File: config.mk
export PLATFORM = ihp-sg13g2
export DESIGN_NAME = ripple_acc_ctrl
export DESIGN_NICKNAME = d
export VERILOG_FILES = /design/src/rtl/ripple_acc_ctrl_pkg.sv /design/src/rtl/ripple_acc_ctrl_settle_timer.sv /design/src/rtl/ripple_acc_ctrl.sv
export SDC_FILE = /design/constraint.sdc
export NUM_CORES = 1
export LEC_CHECK = 0
export BUFFER_PORTS_ARGS = -buffer_cell sg13g2_buf_2
export CAP_MARGIN = 10
export CORE_MARGIN = 20
export CORE_UTILIZATION = 46
export DETAILED_ROUTE_END_ITERATION = 8
export PLACE_DENSITY = 0.78
export SETUP_SLACK_MARGIN = 0.2
export SLEW_MARGIN = 15
export SYNTH_ARGS = -nofsm -noshare
export SYNTH_HDL_FRONTEND = slang
export SYNTH_SLANG_ARGS = --single-unit
File: constraint.sdc
create_clock -name clk -period 0.85 [get_ports clk]
set_clock_uncertainty 0.2 [all_clocks]
set_input_delay 0.17 -clock clk [delete_from_list [all_inputs] [get_ports clk]]
set_output_delay 0.17 -clock clk [all_outputs]
set_load 0.03 [all_outputs]
File: src/rtl/ripple_acc_ctrl_pkg.sv
// Shared types and defaults for the ripple-carry accumulator controller.
// The FSM encoding, the default sizes and the settle-counter width all live here.
package ripple_acc_ctrl_pkg;

    localparam int DEF_WIDTH         = 4;
    localparam int DEF_SETTLE_CYCLES = 3;
    localparam int CNT_W             = 4;

    typedef enum logic [1:0] {
        STATE_IDLE    = 2'd0,
        STATE_SETTLE  = 2'd1,
        STATE_CAPTURE = 2'd2
    } state_e;

    // The counter starts one below the cycle count because the cycle that
    // observes cnt==0 still counts as a settle cycle.
    function automatic logic [CNT_W-1:0] settle_load(input int cycles);
        return CNT_W'(cycles - 1);
    endfunction

endpackage

File: src/rtl/ripple_acc_ctrl_settle_timer.sv
// Loadable down-counter that measures how long the adder operands have been held.
// o_expired is high whenever the count has reached zero.
module ripple_acc_ctrl_settle_timer
    import ripple_acc_ctrl_pkg::*;
(
    input  logic             clk,
    input  logic             rst,
    input  logic             i_load,
    input  logic [CNT_W-1:0] i_load_val,
    input  logic             i_dec,
    output logic             o_expired
);

    logic [CNT_W-1:0] r_cnt;

    // NOTE: sequential state uses non-blocking assignments so every register
    // samples its inputs from before the edge, regardless of statement order.
    always_ff @(posedge clk) begin
        if (rst) begin
            r_cnt <= '0;
        end else if (i_load) begin
            r_cnt <= i_load_val;
        end else if (i_dec && (r_cnt != '0)) begin
            r_cnt <= r_cnt - 1'b1;
        end
    end

    assign o_expired = (r_cnt == '0);

endmodule

File: src/rtl/ripple_acc_ctrl.sv
// Clocked start/done wrapper around an external ripple-carry adder: drives the
// operands, waits for the carry chain to settle, then captures into the accumulator.
module ripple_acc_ctrl
    import ripple_acc_ctrl_pkg::*;
#(
    parameter int WIDTH         = DEF_WIDTH,
    parameter int SETTLE_CYCLES = DEF_SETTLE_CYCLES
) (
    input  logic             clk,
    input  logic             rst,
    input  logic             i_start,
    input  logic             i_clear,
    input  logic [WIDTH-1:0] i_op_b,
    input  logic             i_cin,
    output logic [WIDTH-1:0] o_add_a,
    output logic [WIDTH-1:0] o_add_b,
    output logic             o_add_cin,
    input  logic [WIDTH-1:0] i_add_sum,
    input  logic             i_add_cout,
    output logic [WIDTH-1:0] o_acc,
    output logic             o_carry_flag,
    output logic             o_zero_flag,
    output logic             o_ovf_sticky,
    output logic             o_busy,
    output logic             o_done
);

    localparam logic [1:0] S_IDLE    = STATE_IDLE;
    localparam logic [1:0] S_SETTLE  = STATE_SETTLE;
    localparam logic [1:0] S_CAPTURE = STATE_CAPTURE;

    if ((SETTLE_CYCLES < 1) || (SETTLE_CYCLES > 15)) begin : g_bad_settle
        $error("ripple_acc_ctrl: SETTLE_CYCLES must be in 1..15");
    end

    logic [1:0]       r_state;
    logic [1:0]       w_state_nxt;
    logic [WIDTH-1:0] r_add_a;
    logic [WIDTH-1:0] r_add_b;
    logic             r_add_cin;
    logic [WIDTH-1:0] r_acc;
    logic             r_carry_flag;
    logic             r_zero_flag;
    logic             r_ovf_sticky;
    logic             r_done;
    logic             w_accept;
    logic             w_expired;

    assign w_accept = (r_state == S_IDLE) && i_start && !i_clear;

    ripple_acc_ctrl_settle_timer u_settle_timer (
        .clk        (clk),
        .rst        (rst),
        .i_load     (w_accept),
        .i_load_val (settle_load(SETTLE_CYCLES)),
        .i_dec      (r_state == S_SETTLE),
        .o_expired  (w_expired)
    );

    always_comb begin
        // NOTE: default assignment first so every path drives w_state_nxt and
        // no latch is inferred.
        w_state_nxt = r_state;
        if (i_clear) begin
            w_state_nxt = S_IDLE;
        end else begin
            case (r_state)
                S_IDLE:    if (i_start) w_state_nxt = S_SETTLE;
                S_SETTLE:  if (w_expired) w_state_nxt = S_CAPTURE;
                S_CAPTURE: w_state_nxt = S_IDLE;
                default:   w_state_nxt = S_IDLE;
            endcase
        end
    end

    // clear wins over start and capture; the adder operands are left untouched
    // by clear so an aborted addition leaves its operands visible.
    always_ff @(posedge clk) begin
        if (rst) begin
            r_state      <= S_IDLE;
            r_add_a      <= '0;
            r_add_b      <= '0;
            r_add_cin    <= 1'b0;
            r_acc        <= '0;
            r_carry_flag <= 1'b0;
            r_zero_flag  <= 1'b0;
            r_ovf_sticky <= 1'b0;
            r_done       <= 1'b0;
        end else begin
            r_state <= w_state_nxt;
            r_done  <= 1'b0;
            if (i_clear) begin
                r_acc        <= '0;
                r_carry_flag <= 1'b0;
                r_zero_flag  <= 1'b0;
                r_ovf_sticky <= 1'b0;
            end else if (w_accept) begin
                r_add_a   <= r_acc;
                r_add_b   <= i_op_b;
                r_add_cin <= i_cin;
            end else if (r_state == S_CAPTURE) begin
                r_acc        <= i_add_sum;
                r_carry_flag <= i_add_cout;
                r_zero_flag  <= (i_add_sum == '0);
                r_ovf_sticky <= r_ovf_sticky | i_add_cout;
                r_done       <= 1'b1;
            end
        end
    end

    assign o_add_a      = r_add_a;
    assign o_add_b      = r_add_b;
    assign o_add_cin    = r_add_cin;
    assign o_acc        = r_acc;
    assign o_carry_flag = r_carry_flag;
    assign o_zero_flag  = r_zero_flag;
    assign o_ovf_sticky = r_ovf_sticky;
    assign o_busy       = (r_state != S_IDLE);
    assign o_done       = r_done;

endmodule

File: ihp-sg13g2_excerpts/config.mk
# Some lines of ihp-sg13g2/config.mk
# A value set with ?= is a default, which the design's own settings replace.
export DONT_USE_CELLS += \
sg13g2_lgcp_1 \
sg13g2_sighold \
sg13g2_slgcp_1 \
sg13g2_dfrbp_2
export IO_PLACER_V ?= Metal2
export IO_PLACER_H ?= Metal3
export MIN_ROUTING_LAYER    ?= Metal2
export MAX_ROUTING_LAYER    ?= Metal5
File: ihp-sg13g2_excerpts/tech.lef
# Some lines of ihp-sg13g2/lef/sg13g2_tech.lef
LAYER Metal2
  TYPE ROUTING ;
  DIRECTION VERTICAL ;
  PITCH 0.48 ;
  WIDTH 0.20 ;
END Metal2
LAYER Metal3
  TYPE ROUTING ;
  DIRECTION HORIZONTAL ;
  PITCH 0.42 ;
  WIDTH 0.20 ;
END Metal3
LAYER Metal4
  TYPE ROUTING ;
  DIRECTION VERTICAL ;
  PITCH 0.48 ;
  WIDTH 0.20 ;
END Metal4
LAYER Metal5
  TYPE ROUTING ;
  DIRECTION HORIZONTAL ;
  PITCH 0.42 ;
  WIDTH 0.20 ;
END Metal5
# Some lines of ihp-sg13g2/lef/sg13g2_stdcell.lef
SITE CoreSite
  CLASS CORE ;
  SIZE 0.48 BY 3.78 ;
END CoreSite
File: ihp-sg13g2_excerpts/setRC.tcl
# Some lines of ihp-sg13g2/setRC.tcl
# Resistance in kohm and capacitance in pF, per um of wire. Final timing uses extracted values instead.
set_layer_rc -layer Metal2 -resistance 2.53519E-03 -capacitance 1.69121E-04
set_layer_rc -layer Metal3 -resistance 1.54329E-03 -capacitance 1.82832E-04
set_layer_rc -layer Metal4 -resistance 6.31424E-04 -capacitance 1.66454E-04
set_layer_rc -layer Metal5 -resistance 6.84051E-04 -capacitance 8.57431E-05
set_wire_rc -signal -resistance 2.07259E-03 -capacitance 1.73072E-04
set_wire_rc -clock -resistance 2.48603E-03 -capacitance 1.44812E-04
File: ihp-sg13g2_excerpts/cells.lib
/* Parts of the Liberty data used for synthesis and timing (excerpt, values as in the source). It
   holds, for a selection of cell families, the type with the most total area after synthesis of run
   1. Some cells of the worst setup path after layout of run 1 are included. Delay tables are given
   for some arcs of that path. The other tables are samples, cut to their first index points. Other
   cells, attributes and tables are omitted. */
/* ihp-sg13g2/lib/sg13g2_stdcell_typ_1p20V_25C.lib */
library (sg13g2_stdcell_typ_1p20V_25C) {
  delay_model : table_lookup;
  capacitive_load_unit (1,pf);
  leakage_power_unit : "1pW";
  time_unit : "1ns";
  voltage_unit : "1V";
  nom_temperature : 25;
  nom_voltage : 1.2;
  operating_conditions (sg13g2_stdcell_typ_1p20V_25C) {
    process : 1;
    temperature : 25;
    voltage : 1.2;
  }
  lu_table_template (TIMING_DELAY_7x7ds1) {
    variable_1 : input_net_transition;
    variable_2 : total_output_net_capacitance;
  }
  power_lut_template (passive_POWER_7x1ds1) {
    variable_1 : input_transition_time;
  }
  cell (sg13g2_a21oi_1) {
    area : 9.072;
    cell_leakage_power : 114.477;
    pin (Y) {
      direction : "output";
      function : "!((A1*A2)+B1)";
    }
    pin (A1) {
      direction : "input";
      capacitance : 0.00301392;
    }
    pin (A2) {
      direction : "input";
      capacitance : 0.00304949;
    }
    pin (B1) {
      direction : "input";
      capacitance : 0.00287829;
    }
  }
  cell (sg13g2_dfrbpq_1) {
    area : 48.9888;
    cell_leakage_power : 510.516;
    pin (Q) {
      direction : "output";
      function : "IQ";
    }
    pin (CLK) {
      direction : "input";
      capacitance : 0.00276968;
      internal_power () {
        rise_power (passive_POWER_7x1ds1) {
          index_1 ("0.0186, 0.0966");
          values ( \
            "0.0110468, 0.0106605" \
          );
        }
      }
    }
    pin (D) {
      direction : "input";
      capacitance : 0.00141962;
    }
    pin (RESET_B) {
      direction : "input";
      capacitance : 0.00508666;
    }
    ff (IQ,IQN) {
      clear : "RESET_B'";
      clocked_on : "CLK";
      next_state : "D";
    }
  }
  cell (sg13g2_dfrbpq_2) {
    area : 50.8032;
    pin (Q) {
      direction : "output";
      function : "IQ";
      timing () {
        related_pin : "CLK";
        timing_sense : non_unate;
        timing_type : rising_edge;
        cell_fall (TIMING_DELAY_7x7ds1) {
          index_1 ("0.0186, 0.0966, 0.174, 0.3294, 0.6408, 1.263, 2.5074");
          index_2 ("0.001, 0.0468, 0.078, 0.1296, 0.216, 0.36, 0.6");
          values ( \
            "0.166796, 0.229169, 0.264228, 0.321604, 0.417295, 0.576601, 0.841756", \
            "0.204373, 0.266674, 0.301771, 0.359087, 0.454836, 0.614001, 0.879566", \
            "0.229688, 0.291984, 0.327085, 0.384473, 0.480137, 0.639458, 0.904642", \
            "0.266348, 0.328652, 0.363775, 0.42114, 0.516847, 0.676008, 0.941281", \
            "0.317347, 0.379652, 0.414753, 0.472102, 0.567793, 0.727, 0.992259", \
            "0.386113, 0.448498, 0.483598, 0.540978, 0.636648, 0.795895, 1.06114", \
            "0.47277, 0.535037, 0.570129, 0.627507, 0.723248, 0.882508, 1.14765" \
          );
        }
      }
    }
    pin (CLK) {
      direction : "input";
      capacitance : 0.00277906;
    }
    pin (D) {
      direction : "input";
      capacitance : 0.00142328;
    }
    pin (RESET_B) {
      direction : "input";
      capacitance : 0.00513072;
    }
    ff (IQ,IQN) {
      clear : "RESET_B'";
      clocked_on : "CLK";
      next_state : "D";
    }
  }
  cell (sg13g2_nand2_1) {
    area : 7.2576;
    cell_leakage_power : 81.2456;
    pin (Y) {
      direction : "output";
      function : "!(A*B)";
    }
    pin (A) {
      direction : "input";
      capacitance : 0.00288593;
    }
    pin (B) {
      direction : "input";
      capacitance : 0.00297812;
    }
  }
  cell (sg13g2_nor2_2) {
    area : 10.8864;
    pin (Y) {
      direction : "output";
      function : "!(A+B)";
      timing () {
        related_pin : "A";
        timing_sense : negative_unate;
        timing_type : combinational;
        cell_rise (TIMING_DELAY_7x7ds1) {
          index_1 ("0.0186, 0.0966, 0.174, 0.3294, 0.6408, 1.263, 2.5074");
          index_2 ("0.001, 0.0234, 0.039, 0.0648, 0.108, 0.18, 0.3");
          values ( \
            "0.0393946, 0.106203, 0.15156, 0.226241, 0.351065, 0.55913, 0.905332", \
            "0.0627281, 0.136898, 0.183051, 0.258155, 0.383367, 0.591488, 0.938075", \
            "0.0745904, 0.16073, 0.209575, 0.286174, 0.411712, 0.620061, 0.966714", \
            "0.0886413, 0.198483, 0.254663, 0.338018, 0.468399, 0.678387, 1.02547", \
            "0.103554, 0.253653, 0.325128, 0.424193, 0.570256, 0.792368, 1.14477", \
            "0.12346, 0.326083, 0.422011, 0.551189, 0.728166, 0.984079, 1.36435", \
            "0.151259, 0.4223, 0.551574, 0.725507, 0.961217, 1.27751, 1.72753" \
          );
        }
      }
    }
    pin (A) {
      direction : "input";
      capacitance : 0.00580332;
    }
    pin (B) {
      direction : "input";
      capacitance : 0.00560432;
    }
  }
  cell (sg13g2_nor4_1) {
    area : 10.8864;
    cell_leakage_power : 99.7618;
    pin (Y) {
      direction : "output";
      function : "!(A+B+C+D)";
    }
    pin (A) {
      direction : "input";
      capacitance : 0.00298675;
    }
    pin (B) {
      direction : "input";
      capacitance : 0.003003;
    }
    pin (C) {
      direction : "input";
      capacitance : 0.00297233;
    }
    pin (D) {
      direction : "input";
      capacitance : 0.00283259;
    }
  }
  cell (sg13g2_o21ai_1) {
    area : 9.072;
    cell_leakage_power : 126.64;
    pin (Y) {
      direction : "output";
      function : "!((A1+A2)*B1)";
    }
    pin (A1) {
      direction : "input";
      capacitance : 0.00337155;
    }
    pin (A2) {
      direction : "input";
      capacitance : 0.0033406;
    }
    pin (B1) {
      direction : "input";
      capacitance : 0.00320963;
    }
  }
}
# ---- Yosys cells after proc, flatten, opt, wreduce, memory -nomap -nowiden
# Index checks and enable logic that the tools add are counted.
dict set report op_classes {
  n_addsub 1
  eq_ne 4
  mux 6
  bitwise_logic 3
  reduce_logical 16
}
# cell count
set ops {}
lappend ops {{logical NOT 4 bit} 2}
lappend ops {{two-way mux 2 bit} 4}
lappend ops {{AND reduction 2 bit} 3}
lappend ops {{inequality test 2 bit, second input constant} 2}
lappend ops {{case mux 2 bit (2 select lines)} 1}
lappend ops {{nonzero test 2 bit} 2}
lappend ops {{nonzero test 4 bit} 1}
lappend ops {{OR reduction 2 bit} 2}
lappend ops {{subtractor 4 x 1 -> 4 bit, second input constant} 1}
lappend ops {{logical AND 1 bit} 3}
lappend ops {{OR reduction 3 bit} 1}
lappend ops {{== test 2 x 1 -> 1 bit, second input constant} 1}
lappend ops {{== test 2 bit, second input constant} 1}
lappend ops {{logical NOT 2 bit} 1}
lappend ops {{inverter 1 bit} 2}
lappend ops {{logical NOT 1 bit} 1}
lappend ops {{two-way mux 1 bit} 1}
lappend ops {{bitwise OR 1 bit} 1}
dict set report word_totals {
  regBits 23
  inputBits 14
  out_inout_bits 18
  elab_cells 41
}

# ---- Depth between registers and ports, before layout
# Gate-level depths: netlist of run 1.
dict set report depth {
  depth_word 5
  mapped_depth 4
  depth_no_buf 4
}

# ---- By module
# A second synthesis of run 1 with hierarchy kept.
dict set report unflattened {
  hier_cells 116
  hier_area_um2 2070.2
}
# module instances cells_per_inst area_per_inst_um2
set modules_own_cells {}
lappend modules_own_cells {ripple_acc_ctrl 1 87 1623.9}
lappend modules_own_cells {ripple_acc_ctrl_settle_timer 1 29 446.3}

# ---- Worst setup path after synthesis of run 1
# OpenSTA, ideal clock, no wires.
dict set report synth_path {
  path_kind {register -> register}
  from {register r_state[1]}
  to {register u_settle_timer.r_cnt[2]}
  arrival_time_ns 0.589
  required_ns 0.527
  slack_ns -0.063
  path_stages_with_launch 4
  path_buffers 0
  synth_period_minus_slack_ns 0.913
  cell_sequence {dfrbpq_1 > nand2b_2 > or4_1 > a21oi_1}
}
dict set report synth_via {
  elab_chain_len 4
  word_cells_on_any_way 6
  cone_classes {1 x eq/ne; 5 x reduce/logical}
}
# element line_no
set synth_lines {}
lappend synth_lines {{start, declared} ripple_acc_ctrl.sv:36} ;# logic [1:0] r_state;
lappend synth_lines {{start signal, assigned} ripple_acc_ctrl.sv:90} ;# r_state <= w_state_nxt;
lappend synth_lines {{logical NOT 2 bit} ripple_acc_ctrl.sv:49} ;# assign w_accept = (r_state == S_IDLE) && i_start && !i_clear;
lappend synth_lines {{logical AND 1 bit (2 in series)} ripple_acc_ctrl.sv:49}
lappend synth_lines {{OR reduction 2 bit (no line)} n/a}
lappend synth_lines {{end signal, assigned} ripple_acc_ctrl_settle_timer.sv:22} ;# r_cnt <= i_load_val;
lappend synth_lines {{end signal, assigned} ripple_acc_ctrl_settle_timer.sv:24} ;# r_cnt <= r_cnt - 1'b1;
lappend synth_lines {{end, declared} ripple_acc_ctrl_settle_timer.sv:14} ;# logic [CNT_W-1:0] r_cnt;
# Several ways; a longest one is shown, not always the timed one.
# A chain may end at the register's enable or synchronous reset.

# ---- Final worst setup path of run 1
dict set report layout_path {
  from {register r_state[0]}
  to {register r_add_b[3] (netlist: o_add_b[3])}
}
dict set report layout_via {
  elab_chain_len 4
}
# element line_no
set layout_lines {}
lappend layout_lines {{logical NOT 2 bit} ripple_acc_ctrl.sv:49}
lappend layout_lines {{logical AND 1 bit (2 in series)} ripple_acc_ctrl.sv:49}
lappend layout_lines {{AND reduction 2 bit (no line)} n/a}
lappend layout_lines {{end signal, assigned} ripple_acc_ctrl.sv:99} ;# r_add_b <= i_op_b;
lappend layout_lines {{end, declared} ripple_acc_ctrl.sv:39} ;# logic [WIDTH-1:0] r_add_b;
# Every way passes these cells.

# ---- The excerpt's cells in the synthesized netlist of run 1
# cell_type count area_um2
set synth_cell_usage {}
lappend synth_cell_usage {dfrbpq_1 23 1126.7}
lappend synth_cell_usage {a21oi_1 18 163.3}
lappend synth_cell_usage {o21ai_1 11 99.8}
lappend synth_cell_usage {nand2_1 13 94.3}
lappend synth_cell_usage {nor4_1 3 32.7}
lappend synth_cell_usage {nor2_2 1 10.9}
lappend synth_cell_usage {{other types (20)} 41 401.0}
lappend synth_cell_usage {{all cells} 110 1928.7}

# ---- Slew, load and delay along the final worst setup path of run 1
# Extracted parasitics: loads include the wires, and delays are computed at the effective capacitance, not at the whole load.
dict set report layout_path_start {
  path_kind {register -> register}
  launch_clock_arrival_ns 0.2032
}
# cell_type pins edges wire_delay_in_ns in_slew_ns load_pF arc_delay_ns t_out_ns
set layout_path_arcs {}
lappend layout_path_arcs {dfrbpq_2 {CLK to Q} {rise to fall} 0.0000 0.0631 0.0126 0.2040 0.4072}
lappend layout_path_arcs {nor2_2 {A to Y} {fall to rise} 0.0001 0.0326 0.0260 0.1190 0.5263}
lappend layout_path_arcs {buf_2 {A to X} {rise to rise} 0.0004 0.1217 0.0104 0.1160 0.6427}
lappend layout_path_arcs {buf_8 {A to X} {rise to rise} 0.0001 0.0361 0.0494 0.0831 0.7260}
lappend layout_path_arcs {buf_16 {A to X} {rise to rise} 0.0005 0.0371 0.0298 0.0705 0.7970}
lappend layout_path_arcs {nand3_1 {A to Y} {rise to fall} 0.0005 0.0220 0.0102 0.1012 0.8987}
lappend layout_path_arcs {a21oi_1 {A1 to Y} {fall to rise} 0.0002 0.1059 0.0076 0.1159 1.0148}
dict set report layout_capture {
  arrival_time_ns 1.0150
  required_ns 0.7358
  slack_ns -0.2792
}

==> flow_summary.yaml, run 1 <==
global_route:
  grt_pass1_vias: 1162
  grt_max_degree: 9
  use_metal2_pct: 19.7
  grt-ovfl-total: 0
  grt_usage_pct: 6.87
  use_metal3_pct: 8.97
  grt.busiest_layer: "Metal2"
  antenna_found_initial: 0
  gr-usage-metal4_pct: 0.362
  grt_pass1_wl_mm: 7.93
worst_setup_path:
  cp_slowest_cell: "dfrbpq_2"
  worstPathMaxFanout: 5
  critPathCaptureType: "flip-flop"
  required_ns: 0.74
  path_class: "reg -> reg"
  max_stage_delay_ns: 0.20
  worst_setup_path_start_kind: "flip-flop"
  path_cells: "nor2_2 -> buf_2 -> buf_8 -> buf_16 -> nand3_1 -> a21oi_1"
  critPathArrivalTime_ns: 1.02
  critPathBufInv: 3
  cpLargestDelayFamily: "buffers and inverters"
sta:
  drv_fanout: 0
  period_needed_ns: 1.13
  rsz0062_at_grt: "true"
  tightest_slew_ns: 0.180
  drv_slew: 0
  fmax_mhz: 886
  final.period_utilization_pct: 133
  worst_slack_ns: -0.279
  setup_viol: 41
  holdWs_ns: -0.0695
  final_hold_viol_count: 10
  slew-limit-headroom_pct: 92.8
power:
  p_int_w: 0.00178
  switching_share_pct: 18.7
  p_switching_w: 0.000410
  power_w: 0.00219
  comb_power_share_pct: 13.2
  pwr-share-seq_pct: 68.3
  p_per_area_nw_per_um2: 638
  ir_drop_v: 0.00524
  pwr-share-clk_pct: 18.6
  p_leak_nw: 69.8
final_layout:
  layout.cells.non_filler: 219
  seq_area_um2: 1160
  drive_above_1_share_pct: 48.4
  fin_nets: 232
  fillers: 109
  multiInputGateArea_um2: 858
  syn2layout_area_growth_pct: 77.7
  fin_util_pct: 88.1
  diodes: 0
detailed_routing:
  avgViaCountPerCell: 6.04
  dr.pass1.iters: 4
  wirelength_mm: 6.67
  post-route-drc-count: 0
  vias: 1323
  drt_iter0_markers: 150
  postRouteAntennaNets: 0
  wl_per_cell_um: 30.5
synth:
  synth_mux_area_share_pct: 0
  synth_comb_area_leader: "simple AND/OR/NAND/NOR gates"
  yosys_register_bits: 23
  synth_area_um2: 1930
  synth_xor_area_share_pct: 0
  synthSimpleGateAreaFrac_pct: 23.4
  ys_types: 26
  ys_seq_area_share_pct: 58.4
  syn_area_per_cell_um2: 17.5
  synth-compound-area-share_pct: 14.3
  ys_warn_count: 1
  ys_dominant_reg_cell: "dfrbpq_1"
  synth_cells: 110
place:
  hpwl_mm: 3.02
  dpl.cell_count: 183
  port_buffers: 31
  gp_congestion: 0.483
cts:
  cts.reportedPaths.clkPinSlew_ns: 0.08
  cts.htree.levels: 2
  cts.sinks: 23
  clockRootBuffer: "buf_2"
  cts_made_buffers: 5
  cts_tree: "built"
  clk_path_buf_depth: 2
  clock_latency_ns: 0.21
floorplanning:
  rows: 16
  num_io_pins: 32
  start_util_pct: 49.6
  coreArea_um2: 3890
  dieArea_um2: 11000
  taps: 0
  die_y_um: 105
  dieWidth_um: 105
min_path:
  hold_path_class: "in -> reg"
job:
  maxCapViolCount: 0
outcome:
  outcome: "finished with violations"
  violations: "negative hold slack, negative setup slack"
-- cells by family (layout without fill, tap and decap cells) --
kind of cell,after synthesis,in the layout
other,1,23
buffers and inverters,8,95
AND/OR/NAND/NOR,48,48
AO/OA/AOI/OAI,30,30
flip-flops,23,23
-- path summary, 6_finish.rpt --
path | depth (start not counted) | startpoint | to | slack [ns]
worst min-delay path | 3 | i_cin | o_add_cin | -0.07
worst min register to register | 2 | o_add_b[2] | o_add_b[2] | 0.15
worst max-delay path | 6 | r_state[0] | o_add_b[3] | -0.28
worst max register to register | 6 | r_state[0] | o_add_b[3] | -0.28
-- registers in the layout (all words and copies together), names as in the netlist --
| signal | cells |
|---|---|
| o_zero_flag | 1 |
| o_add_b | 4 |
| u_settle_timer.r_cnt | 4 |
| o_carry_flag | 1 |
| o_acc | 4 |
| o_done | 1 |
| o_add_a | 4 |
| r_state | 2 |
| o_add_cin | 1 |
| o_ovf_sticky | 1 |
-- cell usage in the layout (no fill, tap or decap), drive strengths merged --
master,netlist,routed
buf,5,91
nand3b,1,1
or4,2,2
o21ai,11,11
or3,1,1
nor2,5,5
a21oi,18,18
a21o,1,1
dfrbpq,23,23
nor4,4,4
tiehi,1,23
and2,2,2
nor2b,3,3
nand2b,3,3
nand3,10,10
nand2,13,13
nor3,1,1
or2,3,3
inv,3,4
-- cells in the mapped netlist, types with 2 or more instances --
cell | count | area [µm²]
o21ai_1 | 11 | 99.8
inv_1 | 2 | 10.9
or4_1 | 2 | 29.0
a21oi_1 | 18 | 163
nor2_1 | 4 | 29.0
buf_2 | 3 | 27.2
nand2_1 | 13 | 94.3
nand3_1 | 10 | 90.7
dfrbpq_1 | 23 | 1130
nand2b_1 | 2 | 18.1
or2_1 | 3 | 27.2
nor4_1 | 3 | 32.7
and2_1 | 2 | 18.1
nor2b_1 | 2 | 18.1
-- power groups by stage --
stage	Combinational [W]	Sequential (W)	Clock [W]
detailed placement	0.000164	0.00151	0
CTS	0.000207	0.00149	0.000380
global route	0.000302	0.00149	0.000454
finish	0.000288	0.00149	0.000406
global placement	0.000161	0.00151	0
floorplan	0.0000849	0.00152	0
-- metal layers --
layer | wire, µm | share of wire (%)
Metal2 | 3350 | 50
Metal3 | 2370 | 35
Metal4 | 925 | 14
Metal5 | 24 | 0.36
-- timing repair --
action                                  CTS  global route
setup buffers                            21             7
endpoints found under the hold margin    10            10
resized for setup                        55            41
endpoints found under the setup margin   41            41
pin swaps                                 1            18
-- through the flow --
step                worst slack [ns]  TNS [ns]  cell area, µm²
global placement              -0.167     -2.36            2560
finish                        -0.279     -5.88            3430
global route                  -0.346     -7.56            3430
detailed placement            -0.175     -2.68            2560
floorplan                    -0.0315    -0.286            2130
CTS                           -0.209     -3.81            3120
-- tightest hold or removal path, stage by stage --
cell	delay, ns
buf_2	0.06
nand3_1	0.04
a21oi_1	0.05
-- area by class of cell --
cell class                 instances  area share, %
clock buffer                       7           1.75
tie                               23           4.87
multi-input combinational         78           25.0
clock inverter                     1          0.159
sequential                        23           33.8
timing repair buffer              84           33.8
inverter                           3          0.635
No activity file was read; power rests on OpenSTA's default activity.
==> run 2, diff against run 1 <==
- BUFFER_PORTS_ARGS: -buffer_cell sg13g2_buf_2 -> unset
- CORE_UTILIZATION: 46 -> 50
- DONT_BUFFER_PORTS: unset -> 1
- GPL_TIMING_DRIVEN: unset -> 0
- PLACE_DENSITY: 0.78 -> 0.74
==> run 2 against run 1 <==
The flow still finishes with violations (negative hold slack, negative setup slack). Via count fell by 33%. Sequential power barely moved. Die area shrank 5.0%. Routed wire length down 41%. Total power is 6.9% lower. Design area shrank 24%. Utilization is 14 points lower. Global-route usage is 1.5 points lower. Flip-flop and latch count did not move. Sequential share of layout area up 11 points. Critical path depth fell by 1. Final cell count decreased by 27%. Critical path type unchanged. Largest power group unchanged.
==> flow_summary.yaml, run 2 (synthesis results as in run 1) <==
outcome:
  outcome: "finished with violations"
  violations: "negative hold slack, negative setup slack"
detailed_routing:
  drt_iter0_markers: 35
  postRouteAntennaNets: 0
  avgViaCountPerCell: 5.54
  wirelength_mm: 3.94
  post-route-drc-count: 0
  dr.pass1.iters: 4
  wl_per_cell_um: 24.6
  vias: 886
final_layout:
  fin_nets: 173
  syn2layout_area_growth_pct: 34.7
  final_cell_mix: "tiehi (23), dfrbpq_2 (20), buf_1 (14), a21oi_1 (12), nand2_2 (12)"
  drive_above_1_share_pct: 39.4
  layout.cells.non_filler: 160
  layout_commonest_cell: "tiehi"
  diodes: 0
  fin_util_pct: 74.0
  post-route-cell-area_um2: 2600
global_route:
  grt-ovfl-total: 0
  grt_max_degree: 9
  antenna_found_initial: 0
  grt_pass1_wl_mm: 6.16
  grt_usage_pct: 5.42
  grt_pass1_vias: 923
floorplanning:
  dieArea_um2: 10400
  start_util_pct: 54.9
  coreArea_um2: 3510
  die_y_um: 102
  rows: 15
  dieWidth_um: 102
  num_io_pins: 32
  taps: 0
sta:
  period_needed_ns: 1.05
  final_hold_viol_count: 18
  drv_fanout: 0
  final.period_utilization_pct: 124
  holdWs_ns: -0.132
  drv_slew: 0
  worst_slack_ns: -0.203
  tightest_slew_ns: 0.219
  fmax_mhz: 950
  slew-limit-headroom_pct: 91.2
  setup_viol: 27
  rsz0062_at_grt: "true"
place:
  port_buffers: 0
  hpwl_mm: 2.85
  gp_congestion: 0.485
  post-place-ws_ns: -0.296
  placed_area_um2: 2170
  dpl.cell_count: 138
worst_setup_path:
  critPathArrivalTime_ns: 0.93
  required_ns: 0.72
  worstPathMaxFanout: 8
  critPathCaptureType: "flip-flop"
  worst_setup_path_start_kind: "flip-flop"
  path_class: "reg -> reg"
power:
  p_int_w: 0.00171
  comb_power_share_pct: 7.8
  power_w: 0.00204
  p_switching_w: 0.000328
  ir_drop_v: 0.00742
  p_leak_nw: 73.6
  p_per_area_nw_per_um2: 783
  switching_share_pct: 16.1
  pwr-share-seq_pct: 74.0
  pwr-share-clk_pct: 18.2
min_path:
  hold_path_class: "in -> reg"
cts:
  clock_latency_ns: 0.20
  cts.reportedPaths.clkPinSlew_ns: 0.06
  cts_made_buffers: 5
  clk_path_buf_depth: 2
  cts.sinks: 23
  cts_tree: "built"
  cts.htree.levels: 2
  clockRootBuffer: "buf_2"
job:
  maxCapViolCount: 0
-- run 2: what timing repair did --
item	4_1_cts	5_1_grt
endpoints found under the setup margin	41	41
pin swaps	15	16
gates cloned	0	0
resized for setup	41	11
hold endpoints to repair	18	18
setup buffers	12	2
-- run 2: power groups by stage --
stage	Combinational (W)	Sequential (W)	Clock [W]
final	0.000158	0.00151	0.000370
after global routing	0.000172	0.00150	0.000411
after global placement	0.0000980	0.00153	0
after floorplan	0.0000849	0.00152	0
after CTS	0.000142	0.00150	0.000382
after detailed placement	0.000107	0.00153	0
-- run 2: final cells by class --
class	instances	area, µm²
sequential	23	1160
multi-input combinational	78	818
clock buffer	7	59.9
inverter	3	21.8
clock inverter	1	5.44
timing repair buffer	20	285
fill	156	913
tie	23	167
buffer	5	78.0
-- run 2: worst max-delay path, cell delays in order (launching register included) --
cell and delay (ns):
dfrbpq_2 0.21, nor2_2 0.14, inv_4 0.09, buf_8 0.10
o21ai_1 0.10, a21oi_1 0.08
-- run 2: final timing paths --
| kind | cells past startpoint | start | slack (ns) | end |
|---|---|---|---|---|
| min reg2reg | 2 | u_settle_timer.r_cnt[3] | 0.13 | u_settle_timer.r_cnt[3] |
| max | 5 | r_state[1] | -0.20 | o_add_a[0] |
| max reg2reg | 5 | r_state[1] | -0.20 | o_add_a[0] |
| min | 2 | i_add_sum[3] | -0.13 | o_acc[3] |
-- run 2: layer usage --
metal | vias to the layer above | global-route usage, % | routed length (µm)
Metal5 | - | 0 | 0
Metal4 | 0 | 0 | 36
Metal3 | 14 | 7.73 | 1570
Metal1 | 477 | - | -
Metal2 | 395 | 14.9 | 2330
-- run 2: per-stage QoR --
stage                     setup TNS (ns)  hold slack, ns
after floorplan                   -0.286          0.0650
final                              -3.11          -0.132
after CTS                          -2.86          -0.134
after detailed placement           -3.34          0.0761
after global routing               -4.35          -0.144
after global placement             -1.18          0.0759
==> run 3, diff against run 2 <==
- CTS_BUF_LIST: unset -> sg13g2_buf_16
- CTS_CLUSTER_SIZE: unset -> 5
==> run 3 against run 2 <==
The run still ends with negative hold slack, negative setup slack unresolved. Total power increased by 42%. Setup slack got worse by 0.011 ns. Sequential power barely moved. Non-clock buffer count decreased by 2. Global-route usage rose by 0.20 points. Design area grew 5.7%. Count of clock-buffer cells in the layout decreased by 2. Via count up 5.1%.
==> flow_summary.yaml, run 3 (synthesis results as in run 1) <==
sta:
  slew-limit-headroom_pct: 93.2
  period_needed_ns: 1.06
  fmax_mhz: 940
  drv_slew: 0
  holdWs_ns: -0.0538
  setup_viol: 24
  final.period_utilization_pct: 125
  final_hold_viol_count: 15
  tightest_slew_ns: 0.170
  rsz0062_at_grt: "true"
  drv_fanout: 0
  worst_slack_ns: -0.214
min_path:
  hold_path_class: "in -> reg"
  worstHoldStart: "i_add_sum[3]"
place:
  placed_area_um2: 2170
  port_buffers: 0
  gp_congestion: 0.485
  hpwl_mm: 2.85
  dpl.cell_count: 138
cts:
  clock_latency_ns: 0.13
  cts.reportedPaths.clkPinSlew_ns: 0.02
  cts.htree.levels: 2
  cts.sinks: 23
  cts_tree: "built"
  cts_made_buffers: 5
  clk_path_buf_depth: 2
  clockRootBuffer: "buf_16"
final_layout:
  drive_above_1_share_pct: 36.7
  diodes: 0
  fin_nets: 171
  fin_util_pct: 78.2
  post-route-cell-area_um2: 2750
  layout.cells.non_filler: 158
  syn2layout_area_growth_pct: 42.3
  layout_commonest_cell: "tiehi"
  final_cell_mix: "tiehi (23), dfrbpq_2 (21), a21oi_1 (14), o21ai_1 (11), nand3_1 (10)"
worst_setup_path:
  r2r_start: "r_state[0]"
  critPathArrivalTime_ns: 0.87
  critPathCaptureType: "flip-flop"
  required_ns: 0.65
  worstPathMaxFanout: 8
  worstSetupStartpoint: "r_state[0]"
  path_class: "reg -> reg"
  worst_setup_path_start_kind: "flip-flop"
floorplanning:
  coreArea_um2: 3510
  rows: 15
  num_io_pins: 32
  dieWidth_um: 102
  dieArea_um2: 10400
  start_util_pct: 54.9
  taps: 0
  die_y_um: 102
detailed_routing:
  post-route-drc-count: 0
  drt_iter0_markers: 49
  wl_per_cell_um: 26.7
  wirelength_mm: 4.22
  dr.pass1.iters: 4
  postRouteAntennaNets: 0
  wl_metal4_um: 279
  vias: 931
  avgViaCountPerCell: 5.89
  metal2_length_mm: 2.35
  wl_metal3_mm: 1.59
job:
  maxCapViolCount: 0
global_route:
  grt_usage_pct: 5.61
  grt_max_degree: 9
  grt_pass1_vias: 938
  antenna_found_initial: 0
  grt-ovfl-total: 0
  grt_pass1_wl_mm: 6.36
outcome:
  outcome: "finished with violations"
  violations: "negative hold slack, negative setup slack"
power:
  p_per_area_nw_per_um2: 1050
  p_leak_nw: 72.1
  ir_drop_v: 0.00720
run 3: routing by layer:
| layer | vias up | part of all wire, % | global-route usage [%] |
|---|---|---|---|
| Metal5 | - | 0 | 0 |
| Metal4 | 0 | 6.6 | 0 |
| Metal3 | 39 | 38 | 7.76 |
| Metal2 | 416 | 56 | 15.8 |
| Metal1 | 476 | - | - |
run 3: timing repair:
| action | in CTS | in global routing |
|---|---|---|
| pin swaps | 15 | 7 |
| setup endpoints to repair | 41 | 41 |
| hold endpoints to repair | 14 | 14 |
| setup buffers | 10 | 2 |
| gates resized for setup | 40 | 10 |
run 3: layout make-up:
cell class / count / area, µm²
multi-input combinational: 78 / 798
clock inverter: 3 / 16.3
timing repair buffer: 18 / 272
fill: 132 / 766
sequential: 23 / 1160
buffer: 5 / 78.0
tie: 23 / 167
clock buffer: 5 / 227
inverter: 3 / 21.8
run 3: through the flow:
step                setup TNS (ns)  setup WS, ns  hold WS, ns  power [W]
CTS                          -2.37        -0.149      -0.0585    0.00288
global placement             -1.18       -0.0983       0.0759    0.00163
global route                 -4.20        -0.239      -0.0609    0.00296
finish                       -3.20        -0.214      -0.0538    0.00289
detailed placement           -3.34        -0.296       0.0761    0.00164
floorplan                   -0.286       -0.0315       0.0650    0.00161
run 3: where the power goes:
part	total (W)	switching, W	internal, W
clock	0.00120	0.000334	0.000866
combinational	0.000163	0.0000831	0.0000798
sequential	0.00153	0.0000227	0.00150
total	0.00289	0.000440	0.00245
run 3: final timing paths:
path	slack, ns	cells after the start	end
hold reg to reg	0.12	2	u_settle_timer.r_cnt[3]
setup / recovery	-0.21	5	o_add_b[2]
setup reg to reg	-0.21	5	o_add_b[2]
hold / removal	-0.05	2	o_acc[3]
run 3: worst max-delay path: stages (launching register included):
cell and delay (ns):
dfrbpq_2 0.18, nor2_2 0.13, inv_4 0.09, buf_8 0.10
o21ai_1 0.13, a21oi_1 0.10
